File: src/rtl/regfile_wb_arbiter_if.sv
// Writeback bus between the two writeback requesters, the CPU stall control and the register file.
// Handshake: a requester transfers on a rising edge where its valid and ready are both 1;
// ready is driven whether or not valid is asserted, and valid never waits on ready.
interface regfile_wb_arbiter_if;
  logic        hold;
  logic        a_valid;
  logic [2:0]  a_id;
  logic [15:0] a_data;
  logic        a_ready;
  logic        b_valid;
  logic [2:0]  b_id;
  logic [15:0] b_data;
  logic        b_ready;
  logic        reg_we;
  logic [2:0]  reg_w_id;
  logic [15:0] reg_wdata;
  logic [7:0]  pend_mask;
  logic        conflict;
  logic        stage_state;

  modport slave (
    input  hold, a_valid, a_id, a_data, b_valid, b_id, b_data,
    output a_ready, b_ready, reg_we, reg_w_id, reg_wdata, pend_mask, conflict, stage_state
  );

  modport master (
    output hold, a_valid, a_id, a_data, b_valid, b_id, b_data,
    input  a_ready, b_ready, reg_we, reg_w_id, reg_wdata, pend_mask, conflict, stage_state
  );
endinterface

File: src/rtl/regfile_wb_arbiter.sv
// Round-robin arbiter for two register-file writeback requesters feeding a one-entry
// output stage that is stalled by the CPU hold signal.
module regfile_wb_arbiter (
  input logic             clk,
  input logic             rst,
  regfile_wb_arbiter_if.slave bus
);
  typedef enum logic {EMPTY = 1'b0, LOADED = 1'b1} stage_e;

  localparam logic LAST_A = 1'b0;
  localparam logic LAST_B = 1'b1;

  stage_e      state, state_nx;
  logic [2:0]  stg_id, stg_id_nx;
  logic [15:0] stg_d, stg_d_nx;
  logic        last, last_nx;
  logic        conflict_q, conflict_nx;
  logic        grant_a, grant_b;

  // A requester may go when the other is idle or it is the other's turn to yield.
  assign bus.a_ready = !bus.hold && (!bus.b_valid || last == LAST_B);
  assign bus.b_ready = !bus.hold && (!bus.a_valid || last == LAST_A);
  assign grant_a     = bus.a_valid && bus.a_ready;
  assign grant_b     = bus.b_valid && bus.b_ready;

  always_comb begin
    state_nx    = state;
    stg_id_nx   = stg_id;
    stg_d_nx    = stg_d;
    last_nx     = last;
    conflict_nx = bus.a_valid && bus.b_valid && (bus.a_id == bus.b_id) && !bus.hold;
    if (!bus.hold) begin
      state_nx = (grant_a || grant_b) ? LOADED : EMPTY;
      if (grant_a) begin
        stg_id_nx = bus.a_id;
        stg_d_nx  = bus.a_data;
        last_nx   = LAST_A;
      end else if (grant_b) begin
        stg_id_nx = bus.b_id;
        stg_d_nx  = bus.b_data;
        last_nx   = LAST_B;
      end
    end
  end

  // Reset leaves LAST pointing at B so that A wins the first contended cycle.
  always_ff @(posedge clk) begin
    if (rst) begin
      state      <= EMPTY;
      stg_id     <= 3'd0;
      stg_d      <= 16'd0;
      last       <= LAST_B;
      conflict_q <= 1'b0;
    end else begin
      state      <= state_nx;
      stg_id     <= stg_id_nx;
      stg_d      <= stg_d_nx;
      last       <= last_nx;
      conflict_q <= conflict_nx;
    end
  end

  assign bus.reg_we      = (state == LOADED) && !bus.hold;
  assign bus.reg_w_id    = stg_id;
  assign bus.reg_wdata   = stg_d;
  assign bus.pend_mask   = (state == LOADED) ? (8'h01 << stg_id) : 8'h00;
  assign bus.conflict    = conflict_q;
  assign bus.stage_state = state;
endmodule

File: src/flat_wrapper.sv
// flat-port wrapper written by rule: the top's interface ports become plain ports
module regfile_wb_arbiter_flat 
  (clk, rst, bus_hold, bus_a_valid, bus_a_id, bus_a_data, bus_b_valid, bus_b_id, bus_b_data, bus_a_ready, bus_b_ready, bus_reg_we, bus_reg_w_id, bus_reg_wdata, bus_pend_mask, bus_conflict, bus_stage_state);
  regfile_wb_arbiter_if bus_i ();
  input logic clk;
  input logic rst;
  input wire logic [$bits(bus_i.hold)-1:0] bus_hold;
  input wire logic [$bits(bus_i.a_valid)-1:0] bus_a_valid;
  input wire logic [$bits(bus_i.a_id)-1:0] bus_a_id;
  input wire logic [$bits(bus_i.a_data)-1:0] bus_a_data;
  input wire logic [$bits(bus_i.b_valid)-1:0] bus_b_valid;
  input wire logic [$bits(bus_i.b_id)-1:0] bus_b_id;
  input wire logic [$bits(bus_i.b_data)-1:0] bus_b_data;
  output wire logic [$bits(bus_i.a_ready)-1:0] bus_a_ready;
  output wire logic [$bits(bus_i.b_ready)-1:0] bus_b_ready;
  output wire logic [$bits(bus_i.reg_we)-1:0] bus_reg_we;
  output wire logic [$bits(bus_i.reg_w_id)-1:0] bus_reg_w_id;
  output wire logic [$bits(bus_i.reg_wdata)-1:0] bus_reg_wdata;
  output wire logic [$bits(bus_i.pend_mask)-1:0] bus_pend_mask;
  output wire logic [$bits(bus_i.conflict)-1:0] bus_conflict;
  output wire logic [$bits(bus_i.stage_state)-1:0] bus_stage_state;
  assign bus_i.hold = bus_hold;
  assign bus_i.a_valid = bus_a_valid;
  assign bus_i.a_id = bus_a_id;
  assign bus_i.a_data = bus_a_data;
  assign bus_i.b_valid = bus_b_valid;
  assign bus_i.b_id = bus_b_id;
  assign bus_i.b_data = bus_b_data;
  assign bus_a_ready = bus_i.a_ready;
  assign bus_b_ready = bus_i.b_ready;
  assign bus_reg_we = bus_i.reg_we;
  assign bus_reg_w_id = bus_i.reg_w_id;
  assign bus_reg_wdata = bus_i.reg_wdata;
  assign bus_pend_mask = bus_i.pend_mask;
  assign bus_conflict = bus_i.conflict;
  assign bus_stage_state = bus_i.stage_state;
  regfile_wb_arbiter u_core (.clk(clk), .rst(rst), .bus(bus_i));
endmodule
File: config.mk
export PLATFORM = asap7
export DESIGN_NAME = regfile_wb_arbiter_flat
export DESIGN_NICKNAME = d
export VERILOG_FILES = /design/src/rtl/regfile_wb_arbiter_if.sv /design/src/rtl/regfile_wb_arbiter.sv /design/src/flat_wrapper.sv
export SDC_FILE = /design/constraint.sdc
export NUM_CORES = 1
export LEC_CHECK = 0
export BUFFER_PORTS_ARGS = -buffer_cell BUFx3_ASAP7_75t_R
export CAP_MARGIN = 40
export CELL_PAD_IN_SITES_DETAIL_PLACEMENT = 1
export CELL_PAD_IN_SITES_GLOBAL_PLACEMENT = 1
export CORE_MARGIN = 1
export CORE_UTILIZATION = 35
export CORNER = TC
export CTS_CLUSTER_SIZE = 40
export DETAILED_ROUTE_END_ITERATION = 8
export PLACE_DENSITY = 0.87
export SYNTH_ARGS = -nofsm -noshare
export SYNTH_HDL_FRONTEND = slang
export SYNTH_SLANG_ARGS = --single-unit
File: constraint.sdc
# times in ps, capacitances in fF
create_clock -name clk -period 530 [get_ports clk]
set_input_delay 53 -clock clk [delete_from_list [all_inputs] [get_ports clk]]
set_output_delay 53 -clock clk [all_outputs]
set_load 0.5 [all_outputs]
==> impl_results.md, run 1 <==
* Final non-filler cell total at 263
* Design Area, Final at 25.2 sq um
* Chip width at 9.22 um
* Share of layout cells above drive strength 1 at 50.7%
* Worst EP arrival at 210 ps
* Worst Setup End Kind: primary output
* Drc violations at 0
* Die Y at 9.22 um
* Startpoint Class: register
* Worst Path Max Fanout at 7
* Detailed-route via count at 1,615
* Core Rows at 26
* GRT Util Overall at 6.91%
* Origin of the critical flop-to-flop path: u_core.last
* DR iter-0 viols at 19
* Hold bufs inserted after CTS at 0
* First-pass GRT wire length at 776 um
* Largest net degree at the start of global routing at 24
* Final hold slack at 28.1 ps
* Post-Syn Instances at 147
* Commonest non-fill, non-tap cell in the layout: BUFx3
* Placed Cells at 259
* LEAKAGE at 22.5 nW
* Syn Area/Cell at 0.124 sq um
* Max Clock Skew at 3.54 ps
* Worst hold start: bus_a_data[13]
* VDD IR max at 1.15 mV
* R2r setup slk at 274 ps
* Antenna cells at 0
* # nets final at 255
* Max-slew violation count at 0
* Final min period at 263 ps
* Final setup fails at 0
* Placed Area at 24.9 sq um
* Hold EP: u_core.bus.reg_wdata[13]
* Post-CTS setup buffers at 0
* Worst hold path stage count at 2
* CTS Buf Count at 3
* Final hold violations at 0
* TritonRoute pass-1 iters at 2
* Post-Syn Area at 18.2 sq um
* Grt ovf at 0
* Worst skew pair latency at 48 ps
* Drt total wl at 474 um
* Post-CTS resize count at 0
* Hold crit path type: input pin to register
* Yosys cell types at 22
* FMAX at 3.80 GHz
* Max Cap Viol at 0
* Layout filler cell count at 369
* Relative slew slack at 58.2%
* Syn Nets at 190
* Effective utilization at floorplan at 36.1%
* RSZ-0062 raised after global routing: false
* Post-DR wirelength/cell at 1.80 um
* Pwr dens at 4570 nW/um^2
* Root buffer cell: BUFx2
* Core Box Area at 50.4 sq um
* Port Buffers at 74
* Total Power at 0.115 mW
* Synth-to-Final Area Change at 38.3%
* Number of I/O pins at 75
* Setup CP Type: register to primary output
* Yosys reg bits at 22
* Vias in the first global route at 1,670
* Actual slew at the worst max-slew pin at 134 ps
* Die footprint at 84.9 sq um
* Synth warnings at 1
* Post-DP HPWL at 376 um
* Global placer's final weighted congestion at 0.519
* Clock transition at path regs at 39 ps
* Commonest cells after routing, fill and taps aside: BUFx3, INVx1, DFFHQNx1
* TritonCTS clock tree: done
* Final antenna-violating net count at 0
* Worst path required time at 477 ps
* H-Tree Depth at 1
* Fin crit share at 49.7%
* FF-to-FF path depth at 4
* Critical R2R Capture: u_core.bus.reg_wdata[4]
* Setup TNS at 0 ps
* Sequential area share after synthesis at 35.2%
* Status: finished clean
* Clock Tree Buf Depth at 2
* DR vias/cell at 6.14
* Critical path origin: u_core.bus.reg_w_id[1]
* Sink Count at 22
## cell usage after synthesis (all sizes together)
cell | instances | area, sq um
OR2 | 1 | 0.0875
OR4 | 20 | 2.04
AND3 | 6 | 0.525
NAND3 | 1 | 0.160
NOR2 | 5 | 0.437
AND4 | 4 | 0.423
AND2 | 1 | 0.0875
OA21 | 2 | 0.204
INV | 26 | 1.18
XNOR2 | 3 | 0.481
OR3 | 1 | 0.0875
DFFHQN | 22 | 6.42
AO21 | 2 | 0.175
BUF | 14 | 1.34
AOI21 | 19 | 2.22
NAND2 | 1 | 0.146
OA211 | 19 | 2.22
## worst max-delay path, cell delays in order (launching register included)
cell,delay [ps]
DFFHQNx1,79
INVx1,31
AND4x1,35
BUFx3,18
## logic make-up after synthesis
logic type | count (synthesis) | synth area share, %
compound gates | 42 | 26.4
xor+xnor | 3 | 2.64
buf+inv | 40 | 13.8
flops | 22 | 35.2
simple gates | 40 | 21.9
## metrics by stage
step	setup slack, ps	utilization, %
after detailed placement	241	49.3
after global routing	260	50.0
after global placement	245	49.3
after CTS	267	50.0
final	267	50.0
after floorplan	315	-
## final cells by class
type | count | area (sq um) | area share, %
Multi-Input combinational cell | 85 | 9.29 | 36.8
Inverter | 26 | 1.18 | 4.68
Clock buffer | 4 | 0.335 | 1.33
Timing Repair Buffer | 74 | 6.47 | 25.7
Tap cell | 52 | 1.52 | 6.02
Sequential cell | 22 | 6.42 | 25.4
## power by group
| group | total (mW) | switching, mW | internal [mW] | leakage (nW) |
|---|---|---|---|---|
| sequential | 0.0573 | 0.00400 | 0.0533 | 4.96 |
| combinational | 0.0330 | 0.0130 | 0.0200 | 17.2 |
| clock | 0.0248 | 0.0155 | 0.00930 | 0.341 |
| total | 0.115 | 0.0325 | 0.0825 | 22.5 |
## routing by layer
metal / GRT usage, % / routed length (um) / share of wire [%]
M2: 14.4 / 183 / 39
M3: 13.5 / 215 / 45
M4: 2.52 / 39 / 8.2
M5: 3.33 / 36 / 7.6
M6: 0 / 0 / 0
M7: 0 / 0 / 0
## worst max-delay path by stage
stage / cells after the start / endpoint / slack [ps]
after floorplan: 6 / u_core.bus.reg_w_id[2] / 315
final: 3 / bus_pend_mask[2] / 267
after CTS: 3 / bus_pend_mask[2] / 267
after detailed placement: 5 / u_core.bus.reg_wdata[11] / 241
after global routing: 3 / bus_pend_mask[2] / 260
after global placement: 5 / u_core.bus.reg_wdata[8] / 245
## flip-flops by register name, summed over array words and instances (netlist names)
name                    flops
u_core.bus.stage_state      1
u_core.bus.reg_w_id         3
u_core.bus.reg_wdata       16
u_core.bus.conflict         1
u_core.last                 1
Note: power is estimated with default switching activity, not from simulation.
==> inputs of run 2 (changes only) <==
Settings changed: CORE_UTILIZATION 35 to 31, PLACE_DENSITY 0.87 to 0.82.
Clock period 530 ps to 230 ps, I/O delays scaled along.
==> run 2 against run 1 <==
  * Non-clock buffer count increased by 31
  * Wire length increased by 3.8%
  * Die area increased by 10%
  * Worst hold slack got worse by 23 ps
  * First-iteration DRC count increased by 130%
  * Combinational power increased to 2.7 times the previous value
  * Clock skew decreased by 0.20 ps
  * Utilization decreased by 1.8 points
  * Critical path type unchanged
  * Critical endpoint is now bus_pend_mask[3]
==> impl_results.md, run 2 (synthesized netlist as in run 1, its figures left out) <==
* Status: finished clean
* Port Buffers at 74
* Antenna cells at 0
* Die footprint at 93.5 sq um
* Core Box Area at 57.6 sq um
* Sequential share of power at 49.3%
* Share of layout cells above drive strength 1 at 58.5%
* Commonest cells after routing, fill and taps aside: BUFx3, INVx1, BUFx2
* Final min period at 221 ps
* # nets final at 286
* Placed Cells at 270
* Max Cap Viol at 0
* Max Clock Skew at 3.34 ps
* Crit path cell chain: NOR2x1 > AND3x1 > BUFx3
* Switching portion of total power at 28.2%
* Hold crit path type: input pin to register
* Relative slew slack at 65.8%
* VDD IR max at 2.21 mV
* Global placer's final weighted congestion at 0.502
* Largest net degree at the start of global routing at 21
* Slowest cell on crit path: DFFHQNx2
* Clock Tree Buf Depth at 2
* Setup TNS at 0 ps
* H-Tree Depth at 1
* Core Rows at 28
* Synth-to-Final Area Change at 52.3%
* Startpoint Class: register
* First-pass GRT wire length at 767 um
* Fin crit share at 96.1%
* Pint at 0.192 mW
* Root buffer cell: BUFx2
* Max-slew violation count at 0
* DR vias/cell at 5.76
* TritonCTS clock tree: done
* Vias in the first global route at 1,751
* TritonRoute pass-1 iters at 2
* Origin of the critical flop-to-flop path: u_core.last
* Post-DR wirelength/cell at 1.66 um
* CTS Buf Count at 3
* Psw at 0.0751 mW
* Sink Count at 22
* Design Area, Final at 27.8 sq um
* Final setup fails at 0
* Worst Setup End Kind: primary output
* Share of power burned in the clock network at 17.6%
* Drc violations at 0
* Critical R2R Capture: u_core.bus.reg_wdata[12]
* Placed Area at 25.7 sq um
* Flip-flop count of the largest register after layout at 16
* Detailed-route via count at 1,712
* Actual slew at the worst max-slew pin at 109 ps
* Final non-filler cell total at 297
* Chip width at 9.67 um
* Grt ovf at 0
* Worst EP arrival at 198 ps
* Setup CP Type: register to primary output
* Number of I/O pins at 75
* R2r setup slk at 11 ps
* FF-to-FF path depth at 5
* Logic pwr share at 33.1%
* Final hold violations at 0
* RSZ-0062 raised after global routing: false
* CP max stage delay at 82 ps
* DR iter-0 viols at 43
* Die Y at 9.67 um
* Critical path origin: u_core.bus.stage_state
* Final antenna-violating net count at 0
* Commonest non-fill, non-tap cell in the layout: BUFx3
* LEAKAGE at 25.5 nW
* Worst Path Max Fanout at 6
* Pwr dens at 9610 nW/um^2
* FMAX at 4.53 GHz
* Layout filler cell count at 439
* Post-DP HPWL at 375 um
* Drt total wl at 492 um
* Effective utilization at floorplan at 31.7%
* GRT Util Overall at 6.57%
* Crit path capture: bus_pend_mask[3]
* Clock transition at path regs at 36 ps
* Worst path required time at 207 ps
* Final hold slack at 5.47 ps
* Worst skew pair latency at 47 ps
* Worst hold start: bus_b_valid
==> run 2: changes by cell type in the layout (fill, tap and decap cells not counted) <==
cell / before / now
INVx2: 0 / 1
BUFx4f: 1 / 0
BUFx2: 3 / 22
DFFHQNx2: 0 / 3
INVx1: 25 / 24
BUFx6f: 0 / 1
DFFHQNx1: 22 / 19
BUFx3: 74 / 85
==> run 2: power groups by stage <==
stage	Sequential, mW	Combinational (mW)	Clock [mW]
2_1_floorplan	0.134	0.0470	0
3_3_place_gp	0.137	0.0793	0
3_5_place_dp	0.137	0.0800	0
4_1_cts	0.131	0.0847	0.0480
5_1_grt	0.132	0.0931	0.0506
6_report	0.132	0.0883	0.0468
==> run 2: critical path: cells and delay by family (launching register included) <==
family	cells	cell delay [ps]
flip-flops	1	82
AND/OR/NAND/NOR	2	51
buffers and inverters	1	17
==> run 2: final cells by class <==
cell class	instances	area (sq um)	share of cell area, %
sequential	22	6.46	23.3
timing repair buffer	105	8.97	32.3
inverter	26	1.20	4.31
tap	56	1.63	5.88
multi-input combinational	85	9.29	33.5
clock buffer	3	0.219	0.788
==> run 2: per-layer routing <==
| metal | global-route usage [%] | vias to the layer above | routed length, um |
|---|---|---|---|
| M7 | 0 | - | 0 |
| M6 | 0 | 0 | 0 |
| M5 | 3.78 | 0 | 45 |
| M4 | 2.81 | 43 | 51 |
| M3 | 12.2 | 113 | 222 |
| M2 | 13.5 | 850 | 172 |
| M1 | - | 706 | - |
==> run 2: how the worst min path moves through the flow <==
stage,end,slack (ps),depth (start not counted)
after floorplan,u_core.bus.conflict,40,2
after global placement,u_core.bus.reg_wdata[6],57,2
after detailed placement,u_core.bus.reg_wdata[3],57,2
after CTS,u_core.bus.reg_w_id[0],0.03,2
after global routing,u_core.bus.conflict,4,3
final,u_core.bus.conflict,5,3
==> run 2: stage by stage <==
| step | total power [mW] | utilization (%) | setup WS, ps |
|---|---|---|---|
| global placement | 0.216 | 44.6 | 16.6 |
| global route | 0.276 | 48.2 | 0.0565 |
| finish | 0.267 | 48.2 | 9.06 |
| detailed placement | 0.217 | 44.6 | 12.4 |
| floorplan | 0.181 | - | 14.7 |
| CTS | 0.264 | 46.6 | 1.85 |
==> run 2: what timing repair did <==
item / in CTS / in global routing
setup buffers: 1 / 4
resized for setup: 0 / 4
endpoints found under the setup margin: 1 / 6
hold endpoints to repair: 12 / 7
hold buffers: 12 / 7
==> inputs of run 3 (changes only) <==
Settings changed: SETUP_SLACK_MARGIN from default to 15.0.
==> run 3 against run 2 <==
  * Critical path depth unchanged
  * Clock power up 25%
  * Non-clock buffer count up 3
  * Final cell count up 1.3%
  * Utilization up 0.81 points
  * Largest power group unchanged
==> impl_results.md, run 3 (synthesized netlist as in run 1, its figures left out) <==
* TritonCTS clock tree: done
* Drt total wl at 507 um
* Worst hold path stage count at 3
* Fin worst setup slack at 7.57 ps
* Pwr dens at 9950 nW/um^2
* Worst slack at placement at 18.6 ps
* Port Buffers at 74
* CP max stage delay at 74 ps
* RSZ-0062 raised after global routing: true
* GRT busiest layer: M3
* Worst path required time at 207 ps
* Chip width at 9.67 um
* Sink Count at 22
* Commonest non-fill, non-tap cell in the layout: BUFx3
* Commonest cells after routing, fill and taps aside: BUFx3, INVx1, BUFx2
* Hold crit path type: input pin to register
* Detailed-route via count at 1,756
* Setup CP Type: register to primary output
* DR iter-0 viols at 43
* Root buffer cell: BUFx2
* Status: finished clean
* Antenna cells at 0
* Util after Layout at 49.0%
* DR vias/cell at 5.83
* Die footprint at 93.5 sq um
* TritonRoute pass-1 iters at 2
* Final min period at 222 ps
* Number of I/O pins at 75
* # nets final at 289
* Slowest cell on crit path: DFFHQNx1
* FF-to-FF path depth at 5
* FMAX at 4.50 GHz
* Max Clock Skew at 3.96 ps
* Synth-to-Final Area Change at 54.9%
* Global placer's final weighted congestion at 0.494
* Grt M3 use at 13.3%
* Fin crit share at 96.7%
* Actual slew at the worst max-slew pin at 110 ps
* Max-slew violation count at 0
* Flip-flop count of the largest register after layout at 16
* LEAKAGE at 26.3 nW
* Vias in the first global route at 1,835
* Die Y at 9.67 um
* H-Tree Depth at 1
* Final setup fails at 0
* Worst skew pair latency at 50 ps
* Placed Cells at 270
* Relative slew slack at 65.6%
* Max Cap Viol at 0
* Core Box Area at 57.6 sq um
* Largest net degree at the start of global routing at 21
* Worst Setup End Kind: primary output
* Final hold violations at 0
* Post-DR wirelength/cell at 1.68 um
* Clock transition at path regs at 40 ps
* Drc violations at 0
* Grt ovf at 0
* GRT Util Overall at 6.87%
* CTS Buf Count at 3
* Setup TNS at 0 ps
* First-pass GRT wire length at 793 um
* Startpoint Class: register
* M4 Use GR at 3.08%
* Crit path cell chain: BUFx3 > AND4x1 > BUFx3
* Effective utilization at floorplan at 31.7%
* Worst path most repeated cell: BUFx3
* Share of layout cells above drive strength 1 at 60.0%
* Final non-filler cell total at 301
* Worst EP arrival at 199 ps
* Post-DP HPWL at 379 um
* M2 Use GR at 13.0%
* Clock Tree Buf Depth at 2
* VDD IR max at 2.08 mV
* Final antenna-violating net count at 0
* Worst Path Max Fanout at 4
* Core Rows at 28
[run 3: cell count changes in the layout (fill, tap and decap cells not counted)]
cell / change
AND3x1: -1
AND3x2: +1
BUFx4f: +1
BUFx3: +2
BUFx6f: +1
INVx1: -1
INVx2: +1
[run 3: area by class of cell]
| class | instances | area, sq um |
|---|---|---|
| Timing Repair Buffer | 108 | 9.29 |
| Clock buffer | 4 | 0.335 |
| Sequential cell | 22 | 6.46 |
| Multi-Input combinational cell | 85 | 9.30 |
| Tap cell | 56 | 1.63 |
| Inverter | 26 | 1.21 |
| Fill cell | 433 | 29.3 |
[run 3: repair_timing]
| item | in CTS | in global routing |
|---|---|---|
| resized for setup | 4 | 4 |
| endpoints found under the setup margin | 8 | 26 |
| hold buffers | 19 | 0 |
| endpoints found under the hold margin | 19 | 0 |
| pin swaps | 2 | 9 |
| setup buffers | 7 | 1 |
[run 3: worst paths after layout]
| kind | start | end | slack [ps] |
|---|---|---|---|
| min reg2reg | u_core.bus.reg_wdata[6] | u_core.bus.reg_wdata[6] | 87 |
| min | bus_b_valid | u_core.bus.conflict | 3 |
| max | u_core.bus.reg_w_id[1] | bus_pend_mask[0] | 8 |
| max reg2reg | u_core.last | u_core.bus.reg_wdata[10] | 19 |
[run 3: metal layers]
| layer | part of all wire, % | vias up | wire (um) |
|---|---|---|---|
| M1 | - | 713 | - |
| M2 | 33 | 887 | 168 |
| M3 | 47 | 108 | 236 |
| M4 | 10 | 48 | 53 |
| M5 | 9.5 | 0 | 48 |
| M6 | 0 | 0 | 0 |
| M7 | 0 | - | 0 |
[run 3: power breakdown]
group | total, mW | switching, mW | leakage (nW) | internal, mW
Combinational | 0.0912 | 0.0346 | 20.9 | 0.0565
Clock | 0.0583 | 0.0369 | 0.341 | 0.0214
Sequential | 0.131 | 0.00833 | 5.12 | 0.123
[run 3: worst max-delay path, delay by kind of cell (launching register included)]
kind | cells | cell delay [ps]
buffers and inverters | 2 | 46
flip-flops | 1 | 74
AND/OR/NAND/NOR | 1 | 30
[run 3: stage by stage]
stage / hold slack, ps / power [mW] / instance area (sq um)
4_1_cts: 1.51 / 0.280 / 28.0
5_1_grt: 2.25 / 0.289 / 28.2
6_report: 3.17 / 0.281 / 28.2
2_1_floorplan: 40.0 / 0.181 / 18.2
3_3_place_gp: 57.4 / 0.216 / 25.6
3_5_place_dp: 57.6 / 0.217 / 25.6
